`src/rtl/load_store_unit.sv`:
```
// Purpose: memory-access stage; byte/half/word loads and stores over a word bus, load result extended.
// Latency: request at T, bus strobe at T+1, done at T+2 plus one cycle per waitrequest cycle.
// Backpressure: data_waitrequest freezes all bus outputs; stall holds the core while a transfer is in flight.
module load_store_unit #(
    parameter int WAIT_LIMIT = 0,
    parameter int CNT_W      = 16
) (
    input  logic        clk,
    input  logic        reset,
    input  logic        req_valid,
    input  logic        req_read,
    input  logic        req_write,
    input  logic [1:0]  req_size,
    input  logic        req_signed,
    input  logic [31:0] addr,
    input  logic [31:0] rt_data,
    output logic        stall,
    output logic        done,
    output logic        error,
    output logic [31:0] data_readdata,
    output logic [31:0] data_address,
    output logic        data_read,
    output logic        data_write,
    output logic [3:0]  data_byteenable,
    output logic [31:0] data_writedata,
    input  logic        data_waitrequest,
    input  logic [31:0] mem_readdata
);

    typedef enum logic [1:0] {
        S_IDLE   = 2'd0,
        S_ACCESS = 2'd1,
        S_DONE   = 2'd2
    } state_t;

    state_t             r_state;
    state_t             w_next;
    logic [31:0]        r_addr;
    logic [1:0]         r_size;
    logic               r_signed;
    logic               r_is_read;
    logic [3:0]         r_be;
    logic [31:0]        r_wdata;
    logic [CNT_W-1:0]   r_cnt;
    logic               r_error;
    logic [31:0]        r_rdata;

    logic               w_aligned;
    logic               w_legal;
    logic               w_timeout;
    logic [3:0]         w_be_req;
    logic [31:0]        w_wdata_req;
    logic [7:0]         w_byte;
    logic [15:0]        w_half;
    logic [31:0]        w_load_val;

    // Request legality: one direction only, defined size, naturally aligned address.
    always_comb begin
        w_aligned = 1'b0;
        case (req_size)
            2'd0:    w_aligned = 1'b1;
            2'd1:    w_aligned = ~addr[0];
            2'd2:    w_aligned = (addr[1:0] == 2'b00);
            default: w_aligned = 1'b0;
        endcase
        w_legal = req_valid && (req_read ^ req_write) && (req_size != 2'd3) && w_aligned;
    end

    // Byte lanes and lane-replicated store data for the incoming request.
    always_comb begin
        w_be_req    = 4'b1111;
        w_wdata_req = rt_data;
        case (req_size)
            2'd0: begin
                w_be_req    = 4'b0001 << addr[1:0];
                w_wdata_req = {4{rt_data[7:0]}};
            end
            2'd1: begin
                w_be_req    = addr[1] ? 4'b1100 : 4'b0011;
                w_wdata_req = {2{rt_data[15:0]}};
            end
            default: begin
                w_be_req    = 4'b1111;
                w_wdata_req = rt_data;
            end
        endcase
    end

    // Pick the addressed lane(s) from the bus word and extend to 32 bits.
    always_comb begin
        w_byte     = mem_readdata[7:0];
        case (r_addr[1:0])
            2'd0:    w_byte = mem_readdata[7:0];
            2'd1:    w_byte = mem_readdata[15:8];
            2'd2:    w_byte = mem_readdata[23:16];
            default: w_byte = mem_readdata[31:24];
        endcase
        w_half     = r_addr[1] ? mem_readdata[31:16] : mem_readdata[15:0];
        w_load_val = mem_readdata;
        case (r_size)
            2'd0:    w_load_val = {{24{r_signed & w_byte[7]}}, w_byte};
            2'd1:    w_load_val = {{16{r_signed & w_half[15]}}, w_half};
            default: w_load_val = mem_readdata;
        endcase
    end

    // Abort on the wait cycle that brings the consecutive-wait count up to the limit.
    assign w_timeout = (WAIT_LIMIT != 0) && data_waitrequest
                       && (r_cnt == CNT_W'(WAIT_LIMIT - 1));

    // Next state, strobes, stall and done pulse.
    always_comb begin
        w_next     = r_state;
        stall      = 1'b0;
        data_read  = 1'b0;
        data_write = 1'b0;
        done       = 1'b0;
        case (r_state)
            S_IDLE: begin
                stall = w_legal;
                if (w_legal) w_next = S_ACCESS;
            end
            S_ACCESS: begin
                stall      = 1'b1;
                data_read  = r_is_read;
                data_write = ~r_is_read;
                if (!data_waitrequest) w_next = S_DONE;
                else if (w_timeout)    w_next = S_IDLE;
            end
            S_DONE: begin
                done   = 1'b1;
                w_next = S_IDLE;
            end
            default: w_next = S_IDLE;
        endcase
    end

    // State register.
    always_ff @(posedge clk) begin
        if (reset) r_state <= S_IDLE;
        else       r_state <= w_next;
    end

    // Latched request, wait counter, error pulse and load result.
    always_ff @(posedge clk) begin
        if (reset) begin
            r_addr    <= '0;
            r_size    <= '0;
            r_signed  <= 1'b0;
            r_is_read <= 1'b0;
            r_be      <= '0;
            r_wdata   <= '0;
            r_cnt     <= '0;
            r_error   <= 1'b0;
            r_rdata   <= '0;
        end else begin
            r_error <= 1'b0;
            if (r_state != S_ACCESS) r_cnt <= '0;
            if (r_state == S_IDLE && req_valid) begin
                if (w_legal) begin
                    r_addr    <= addr;
                    r_size    <= req_size;
                    r_signed  <= req_signed;
                    r_is_read <= req_read;
                    r_be      <= w_be_req;
                    r_wdata   <= w_wdata_req;
                end else begin
                    r_error   <= 1'b1;
                end
            end
            if (r_state == S_ACCESS) begin
                if (data_waitrequest) begin
                    r_cnt <= r_cnt + 1'b1;
                    if (w_timeout) r_error <= 1'b1;
                end else if (r_is_read) begin
                    r_rdata <= w_load_val;
                end
            end
        end
    end

    assign error           = r_error;
    assign data_readdata   = r_rdata;
    assign data_address    = {r_addr[31:2], 2'b00};
    assign data_byteenable = r_be;
    assign data_writedata  = r_wdata;

endmodule

```
`config.mk`:
```
export PLATFORM = ihp-sg13g2
export DESIGN_NAME = load_store_unit
export DESIGN_NICKNAME = d
export VERILOG_FILES = /design/src/rtl/load_store_unit.sv
export SDC_FILE = /design/constraint.sdc
export NUM_CORES = 1
export LEC_CHECK = 0
export BUFFER_PORTS_ARGS = -buffer_cell sg13g2_buf_1
export CORE_ASPECT_RATIO = 1.1
export CORE_MARGIN = 17
export CORE_UTILIZATION = 57
export DETAILED_ROUTE_END_ITERATION = 8
export HOLD_SLACK_MARGIN = 0.15
export PLACE_DENSITY = 0.95
export SYNTH_ARGS = -nofsm -noshare
export SYNTH_HDL_FRONTEND = slang
export SYNTH_SLANG_ARGS = --single-unit
export TNS_END_PERCENT = 100
```
`constraint.sdc`:
```
create_clock -name clk -period 2 [get_ports clk]
set_clock_uncertainty 0.15 [all_clocks]
set_input_delay 0 -clock clk [delete_from_list [all_inputs] [get_ports clk]]
set_output_delay 0 -clock clk [all_outputs]
set_load 0.02 [all_outputs]
```
==> impl_metrics.yaml, run 1 <==
status:
  run_status: "complete, but fails checks"
  violated_checks: "fanout limit, setup timing"
synth:
  avgSynthCellArea_sq_um: 17.0
  synth_seq_area_share: 0.488
  post_synth_num_cell_types: 31
  synth_top_cells_by_area: "dfrbpq_1, a21oi_1, a221oi_1, mux2_1, nand3_1"
  synth_top_cell_area_share: 0.488
  synth-warning-count: 1
  ys_ff_latch: 107
  netlist_area_sq_um: 10700
  synthesized_netlist_cell_count: 632
  synth.largest_area_cell: "dfrbpq_1"
  synth-main-ff-cell: "dfrbpq_1"
grt:
  grt_max_degree: 17
  grt_util_all_layers: 0.186
  first_global_vias: 7291
  wire_length_of_the_first_global_routing_pass_mm: 59.6
  grt_remaining_overflow: 0
  antenna_found_initial: 0
sta:
  worst_slack_ps: -56.5
  final.hold.worst_slack_ps: 157
  finalWorstPathRequiredPeriod_ps: 2060
  timing_hold_violations_final: 0
  finalMaxSlewViolations: 0
  fanout_violations: 1
  rel_slew_slack: 0.791
  post-route-period-util: 1.03
  setup-violations-final: 6
  fmax_ghz: 0.486
  worst_slew_pin_slew_ps: 525
finish:
  final_area_sq_um: 17100
  post_route_cells_drive_above_1_share: 0.0270
  final_cells: 1183
  mostFrequentLayoutCell: "buf_1"
  most-common-layout-cells: "buf_1, dlygate4sd3_1, dfrbpq_1, tiehi, a21oi_1"
  n_antenna_cell: 0
  finish.net_count: 1285
  synthToLayoutAreaGrowth_pct: 59.0
pwr:
  switching_share: 0.209
  power-per-cell-area_nw_per_um2: 339
  power.share.clock: 0.331
  p_int_w: 0.00458
  pwr-share-comb: 0.147
  seq_power_share: 0.522
  power.total_w: 0.00579
  p_switching_w: 0.00121
  power.leakage_nw: 270
  ir_drop_worst_vdd_mv: 2.90
floorplanning:
  floorplan.tapcells: 0
  die_outline_height_um: 178
  placeableCoreArea_sq_um: 18200
  die_footprint_sq_um: 29300
  initial_utilization: 0.590
  io-pin-count: 210
  die_width_um: 165
  core.rowCount: 37
critical_path:
  path_depth: 7
  critical-path-max-stage-delay_ps: 430
  crit-reg2reg-launch: "r_state[1]"
  r2r.worst_path.cells: 7
  crit_path_cell_trace: "nor2_2, nand2_1, buf_1, buf_1, o21ai_1, a21oi_1, dlygate4sd3_1"
  setup.worst_path.end: "r_addr[31]"
  crit_buf_inv: 3
  endpoint_of_the_worst_slack_reg_to_reg_timing_path: "r_addr[31]"
  path_class: "register to register"
  critical_path.endpoint_type: "register"
  timing.critical_path.slowest_stage_cell: "dlygate4sd3_1"
  reg2reg_setup_slack_ps: -60
  critical_path_arrival_ps: 2080
  cp-start-kind: "register"
  cp_common_cell: "buf_1"
  cp-startpoint: "r_state[1]"
  critical_path.top_delay_family: "buffers and inverters"
  cp_data_required_time_ps: 2030
  timing.critical_path.fanout_max: 8
clock_tree:
  clock-root-buffer: "buf_8"
  clock_sink_count: 107
  clock_path_buffers: 2
  worst_skew_pair.late_latency_ps: 290
  htree_num_levels: 4
  cts_buf_count: 17
  path_clk_slew_ps: 30
  tritoncts_clock_tree: "built"
placed_design:
  place_area_sq_um: 12600
  placement.io_buffers: 207
  placedCellCount: 935
  post-dp-hpwl_mm: 20.9
  globalplace.congestion: 0.596
  pre_cts_ws_ps: 534
run:
  cap_violations: 0
drt:
  drc: 0
  routed_length_per_placed_instance_um: 40.0
  detailedRoute.firstIterationViolations: 1048
  num_vias: 8467
  drt-total-wl_mm: 47.3
  metal3RoutedLength_mm: 16.2
  detail_route.vias_per_cell: 7.16
  dr.pass1.iters: 5
  ant_nets: 0
  detail_route.wirelength.metal2_mm: 20.9
  metal4_length_mm: 10.1
hold_path:
  min_path_type: "input port to register"
-- flip-flops by register name, summed over array words and instances (netlist names) --
register / cells
r_state: 2
r_size: 2
data_writedata: 32
data_readdata: 32
data_byteenable: 4
error: 1
r_signed: 1
r_is_read: 1
r_addr: 32
-- power groups by stage --
stage	Sequential (W)	Clock (W)	Combinational [W]
2_1_floorplan	0.00305	0	0.000347
3_3_place_gp	0.00304	0	0.000472
3_5_place_dp	0.00304	0	0.000481
4_1_cts	0.00301	0.00185	0.000675
5_1_grt	0.00303	0.00197	0.000883
6_report	0.00302	0.00192	0.000851
-- worst min-delay path by stage --
stage / startpoint / endpoint / slack (ps) / cells after the start
after global placement: data_waitrequest / r_state[1] / 10 / 2
after CTS: rt_data[27] / data_writedata[27] / -130 / 4
final: req_size[0] / data_byteenable[1] / 160 / 5
after global routing: req_size[0] / data_byteenable[1] / 150 / 5
after floorplan: data_waitrequest / r_state[1] / -90 / 1
after detailed placement: addr[12] / r_addr[12] / 20 / 3
-- metrics by stage --
| stage | util | TNS [ps] |
|---|---|---|
| finish | 0.938 | -208 |
| global route | 0.938 | -483 |
| CTS | 0.906 | 0 |
| detailed placement | 0.691 | 0 |
| global placement | 0.691 | 0 |
| floorplan | - | 0 |
-- kinds of logic (layout without fill, tap and decap cells) --
family | Yosys count | after routing | share of synthesized area
AOI/OAI and AO/OA | 201 | 201 | 0.200
xor gates and xnor gates | 1 | 1 | 0.00135
buffers and inverters | 133 | 577 | 0.118
DFF | 107 | 107 | 0.488
muxes | 34 | 34 | 0.0612
other | 2 | 109 | 0.00135
and+or+nand+nor | 154 | 154 | 0.130
-- cells in the mapped netlist, types with 2 or more instances --
master and number:
a21oi_1 73, a21oi_2 2, buf_8 17, nand3_1 53, nor3_1 38, mux4_1 2, nor2b_1 15, a22oi_1 15
nor4_2 2, and2_1 3, buf_1 59, nor2b_2 2, or2_1 7, o21ai_1 53, buf_2 20, a221oi_1 40
nand2b_1 2, nor2_1 7, nand2_1 21, a21o_1 18, buf_4 2, mux2_1 32, nor4_1 2, inv_1 34
dfrbpq_1 107
-- what timing repair did --
action | 4_1_cts | 5_1_grt
endpoints found under the hold margin | 107 | 26
resized for setup | 0 | 11
setup buffers | 0 | 1
endpoints found under the setup margin | 0 | 31
hold buffers | 192 | 35
-- metal layers --
layer	track usage	part of all wire
Metal2	0.502	0.44
Metal3	0.219	0.34
Metal4	0.0621	0.21
Metal5	0	0.0038
-- worst reg2reg max path: cells and delay by family (launching register included) --
kind / cells / stage delay [ps]
flip-flops: 1 / 230
AND/OR/NAND/NOR: 2 / 380
AO/OA/AOI/OAI: 2 / 360
buffers and inverters: 3 / 820
-- layout make-up --
cell class              count  area [sq um]
tie cells                 109           791
fillers                   357          1130
multi-input cells         390          4210
flip-flops and latches    107          5240
inverters                  34           185
clock buffers              17           749
clock inverters             5          27.2
repair buffers            521          5860
Power figures use the tool's default switching activity.
==> inputs of run 2 (changes only) <==
MAX_ROUTING_LAYER = Metal4   (was not set)
==> impl_metrics.yaml, run 2 (synthesis results as in run 1) <==
status:
  run_status: "complete, but fails checks"
  violated_checks: "fanout limit, setup timing"
clock_tree:
  tritoncts_clock_tree: "built"
  clock_path_buffers: 2
  clock_sink_count: 107
  htree_num_levels: 4
  clock-root-buffer: "buf_8"
  cts_buf_count: 17
  path_clk_slew_ps: 30
  worst_skew_pair.late_latency_ps: 290
grt:
  first_global_vias: 7338
  grt_util_all_layers: 0.258
  grt_max_degree: 17
  grt_remaining_overflow: 0
  wire_length_of_the_first_global_routing_pass_mm: 59.8
  antenna_found_initial: 1
floorplanning:
  initial_utilization: 0.590
  die_width_um: 165
  core.rowCount: 37
  placeableCoreArea_sq_um: 18200
  io-pin-count: 210
  die_outline_height_um: 178
  die_footprint_sq_um: 29300
  floorplan.tapcells: 0
critical_path:
  cp-start-kind: "register"
  path_class: "register to register"
  crit_path_cell_trace: "nor2_2, and2_2, buf_2, nand3_1, dlygate4sd3_1, a21oi_1, dlygate4sd3_1"
  cp_common_cell: "dlygate4sd3_1"
  crit-reg2reg-launch: "r_state[1]"
  critical-path-max-stage-delay_ps: 440
  timing.critical_path.slowest_stage_cell: "dlygate4sd3_1"
  critical_path_arrival_ps: 2090
  endpoint_of_the_worst_slack_reg_to_reg_timing_path: "data_writedata[0]"
  reg2reg_setup_slack_ps: -80
  cp_data_required_time_ps: 2020
  critical_path.endpoint_type: "register"
  timing.critical_path.fanout_max: 8
  r2r.worst_path.cells: 7
drt:
  drt-total-wl_mm: 48.5
  detail_route.vias_per_cell: 7.19
  metal4_length_mm: 10.7
  metal3RoutedLength_mm: 17.0
  dr.pass1.iters: 5
  detail_route.wirelength.metal2_mm: 20.8
  ant_nets: 0
  drc: 0
  routed_length_per_placed_instance_um: 41.0
  detailedRoute.firstIterationViolations: 1388
  num_vias: 8505
pwr:
  power.leakage_nw: 272
  power-per-cell-area_nw_per_um2: 342
  ir_drop_worst_vdd_mv: 5.83
  power.total_w: 0.00582
placed_design:
  globalplace.congestion: 0.750
  placedCellCount: 935
  pre_cts_ws_ps: 534
  placement.io_buffers: 207
  post-dp-hpwl_mm: 20.9
sta:
  final.hold.worst_slack_ps: 171
  rel_slew_slack: 0.799
  worst_slew_pin_slew_ps: 505
  fanout_violations: 1
  setup-violations-final: 3
  finalWorstPathRequiredPeriod_ps: 2080
  timing_hold_violations_final: 0
  fmax_ghz: 0.482
  worst_slack_ps: -76.7
  finalMaxSlewViolations: 0
  post-route-period-util: 1.04
run:
  cap_violations: 0
hold_path:
  worstHoldPathCells: 2
  holdPathEnd: "data_readdata[18]"
  min_path_type: "register to register"
  origin_of_the_worst_min_delay_path: "data_readdata[18]"
finish:
  finish.net_count: 1284
  synthToLayoutAreaGrowth_pct: 58.8
  post_route_cells_drive_above_1_share: 0.0271
  mostFrequentLayoutCell: "buf_1"
  most-common-layout-cells: "buf_1, dlygate4sd3_1, dfrbpq_1, tiehi, a21oi_1"
  final_cells: 1183
[run 2: cell types whose count changed in the layout (fill, tap and decap cells not counted), sizes merged]
| cell | before | now |
|---|---|---|
| dlygate4sd3 | 226 | 225 |
| antennanp | 0 | 1 |
[run 2: final cells by class]
cell class,count,area (sq um)
clock buffer,17,749
multi-input combinational,390,4210
tie,109,791
inverter,34,185
antenna,1,5.44
timing repair buffer,520,5830
sequential,107,5240
fill,368,1150
clock inverter,5,27.2
[run 2: worst max-delay path, delay by kind of cell, from the launching register on]
family                 cells  cell delay (ps)
DFF                        1              220
and+or+nand+nor            3              460
buffers and inverters      3             1030
AOI/OAI and AO/OA          1               90
[run 2: where the power goes]
part           total, W  internal [W]  switching (W)
Clock           0.00194       0.00121       0.000734
Combinational  0.000855      0.000388       0.000468
Sequential      0.00303       0.00299      0.0000412
[run 2: stage by stage]
| step | util | TNS (ps) | area, sq um |
|---|---|---|---|
| finish | 0.937 | -138 | 17000 |
| global route | 0.937 | -348 | 17000 |
| CTS | 0.906 | 0 | 16500 |
| detailed placement | 0.691 | 0 | 12600 |
| global placement | 0.691 | 0 | 12600 |
| floorplan | - | 0 | 11500 |
[run 2: what timing repair did]
action | 4_1_cts | 5_1_grt
gates resized for setup | 0 | 10
hold buffers | 192 | 34
setup endpoints to repair | 0 | 30
hold endpoints to repair | 107 | 26
setup buffers | 0 | 1
[run 2: layer usage]
| metal | part of all wire | global-route usage |
|---|---|---|
| Metal2 | 0.43 | 0.502 |
| Metal3 | 0.35 | 0.219 |
| Metal4 | 0.22 | 0.0632 |
| Metal5 | 0 | - |
[run 2: worst max-delay path by stage]
stage / from / endpoint
global route: r_state[1] / data_writedata[0]
CTS: req_size[0] / data_writedata[24]
detailed placement: r_state[0] / data_readdata[1]
global placement: r_state[0] / data_readdata[1]
floorplan: r_addr[1] / data_readdata[21]
finish: r_state[1] / data_writedata[0]
==> inputs of run 3 (changes only) <==
CORE_UTILIZATION = 53   (was 57)
PLACE_DENSITY = 0.93   (was 0.95)
clock period = 2.3 ns   (was 2 ns; I/O delays follow)
==> impl_metrics.yaml, run 3 (synthesis results as in run 1) <==
clock_tree:
  cts_buf_count: 17
  clock_path_buffers: 2
  tritoncts_clock_tree: "built"
  cts_setup_buffers: 0
  worst_skew_pair.late_latency_ps: 300
  path_clk_slew_ps: 30
  clock-root-buffer: "buf_8"
  clock_sink_count: 107
  htree_num_levels: 4
sta:
  fmax_ghz: 0.439
  worst_slew_pin_slew_ps: 623
  fanout_violations: 1
  worst_slack_ps: 21.3
  finalWorstPathRequiredPeriod_ps: 2280
  timing_hold_violations_final: 0
  setup-violations-final: 0
  finalMaxSlewViolations: 0
  rel_slew_slack: 0.751
  post-route-period-util: 0.991
critical_path:
  reg2reg_setup_slack_ps: 100
  crit-reg2reg-launch: "r_state[0]"
  critical_path_arrival_ps: 2300
  timing.critical_path.slowest_stage_cell: "dlygate4sd3_1"
  cp_data_required_time_ps: 2330
  path_class: "input port to register"
  crit_path_cell_trace: "dlygate4sd3_1, buf_1, a21o_1, a21o_1, buf_1, buf_2, buf_1, o21ai_1, a21oi_1, dlygate4sd3_1"
  cp-startpoint: "req_size[0]"
  critical_path.endpoint_type: "register"
  timing.critical_path.fanout_max: 8
  cp-start-kind: "input port"
  critical-path-max-stage-delay_ps: 400
  cp_common_cell: "buf_1"
  endpoint_of_the_worst_slack_reg_to_reg_timing_path: "data_readdata[2]"
  r2r.worst_path.cells: 8
finish:
  most-common-layout-cells: "buf_1, dlygate4sd3_1, dfrbpq_1, tiehi, a21oi_1"
  finish.net_count: 1280
  final_area_sq_um: 17000
  finalCoreUtilization: 0.873
  post_route_cells_drive_above_1_share: 0.0246
  synthToLayoutAreaGrowth_pct: 58.2
  n_antenna_cell: 0
  mostFrequentLayoutCell: "buf_1"
placed_design:
  globalplace.congestion: 0.735
  pre_cts_ws_ps: 784
  placement.io_buffers: 207
  post-dp-hpwl_mm: 21.0
  place_area_sq_um: 12600
drt:
  dr.pass1.iters: 5
  routed_length_per_placed_instance_um: 38.2
  top_signal_layer_used: "Metal4"
  metal4_length_mm: 9.87
  drc: 0
  detail_route.vias_per_cell: 7.04
  metal3RoutedLength_mm: 15.4
  detail_route.wirelength.metal2_mm: 19.8
  ant_nets: 0
  num_vias: 8294
  detailedRoute.firstIterationViolations: 1105
  drt-total-wl_mm: 45.0
floorplanning:
  die_footprint_sq_um: 31100
  die_width_um: 170
  io-pin-count: 210
  placeableCoreArea_sq_um: 19400
  floorplan.tapcells: 0
  initial_utilization: 0.552
  die_outline_height_um: 183
  core.rowCount: 38
pwr:
  power.leakage_nw: 349
  ir_drop_worst_vdd_mv: 12.9
  switching_share: 0.205
  p_switching_w: 0.00102
  seq_power_share: 0.525
  power.share.clock: 0.330
  p_int_w: 0.00398
  power-per-cell-area_nw_per_um2: 295
  pwr-share-comb: 0.145
hold_path:
  min_path_type: "register to register"
  origin_of_the_worst_min_delay_path: "r_addr[23]"
  worstHoldPathCells: 2
  holdPathEnd: "r_addr[23]"
status:
  run_status: "complete, but fails checks"
  violated_checks: "fanout limit"
grt:
  antenna_found_initial: 0
  grt_max_degree: 17
  grt_remaining_overflow: 0
  wire_length_of_the_first_global_routing_pass_mm: 58.5
  first_global_vias: 7385
  grt_util_all_layers: 0.236
run:
  cap_violations: 0
-- run 3: power by group through the flow --
stage                     logic [W]  registers, W  clock network (W)
after floorplan            0.000302       0.00266                  0
after global placement     0.000411       0.00264                  0
after detailed placement   0.000422       0.00264                  0
after CTS                  0.000597       0.00262            0.00160
after global routing       0.000759       0.00263            0.00171
final                      0.000727       0.00263            0.00165
-- run 3: routing by layer --
| metal | global-route usage | vias up |
|---|---|---|
| Metal2 | 0.459 | 3853 |
| Metal3 | 0.204 | 1138 |
| Metal5 | - | - |
| Metal4 | 0.0536 | 0 |
| Metal1 | - | 3303 |
-- run 3: worst max-delay path by stage --
stage                              endpoint  depth (start not counted)
after floorplan           data_readdata[21]                          5
after global placement           r_addr[22]                          8
after detailed placement         r_addr[29]                          8
after CTS                  data_readdata[2]                          8
after global routing             r_addr[14]                         10
final                            r_addr[14]                         10
-- run 3: worst max-delay path, delay by kind of cell --
kind	cells	cell delay, ps
AO/OA/AOI/OAI	4	730
buffers and inverters	6	1560
-- run 3: layout make-up --
cell class	instances	area, sq um
clock buffers	17	749
repair buffers	516	5780
flip-flops and latches	107	5240
tie cells	109	791
clock inverters	5	27.2
fillers	473	2460
multi-input cells	390	4210
inverters	34	185
-- run 3: stage by stage --
| step | std cells | TNS (ps) | hold slack [ps] | power, W |
|---|---|---|---|---|
| 6_report | 1178 | 0 | 159 | 0.00501 |
| 3_3_place_gp | 933 | 0 | 16.6 | 0.00305 |
| 2_1_floorplan | 739 | 0 | -91.3 | 0.00296 |
| 5_1_grt | 1178 | -21.3 | 169 | 0.00510 |
| 4_1_cts | 1147 | 0 | -135 | 0.00481 |
| 3_5_place_dp | 933 | 0 | 17.7 | 0.00307 |
-- run 3: timing repair --
| item | 4_1_cts | 5_1_grt |
|---|---|---|
| hold buffers | 192 | 31 |
| hold endpoints to repair | 107 | 23 |
| gates resized for setup | 0 | 0 |
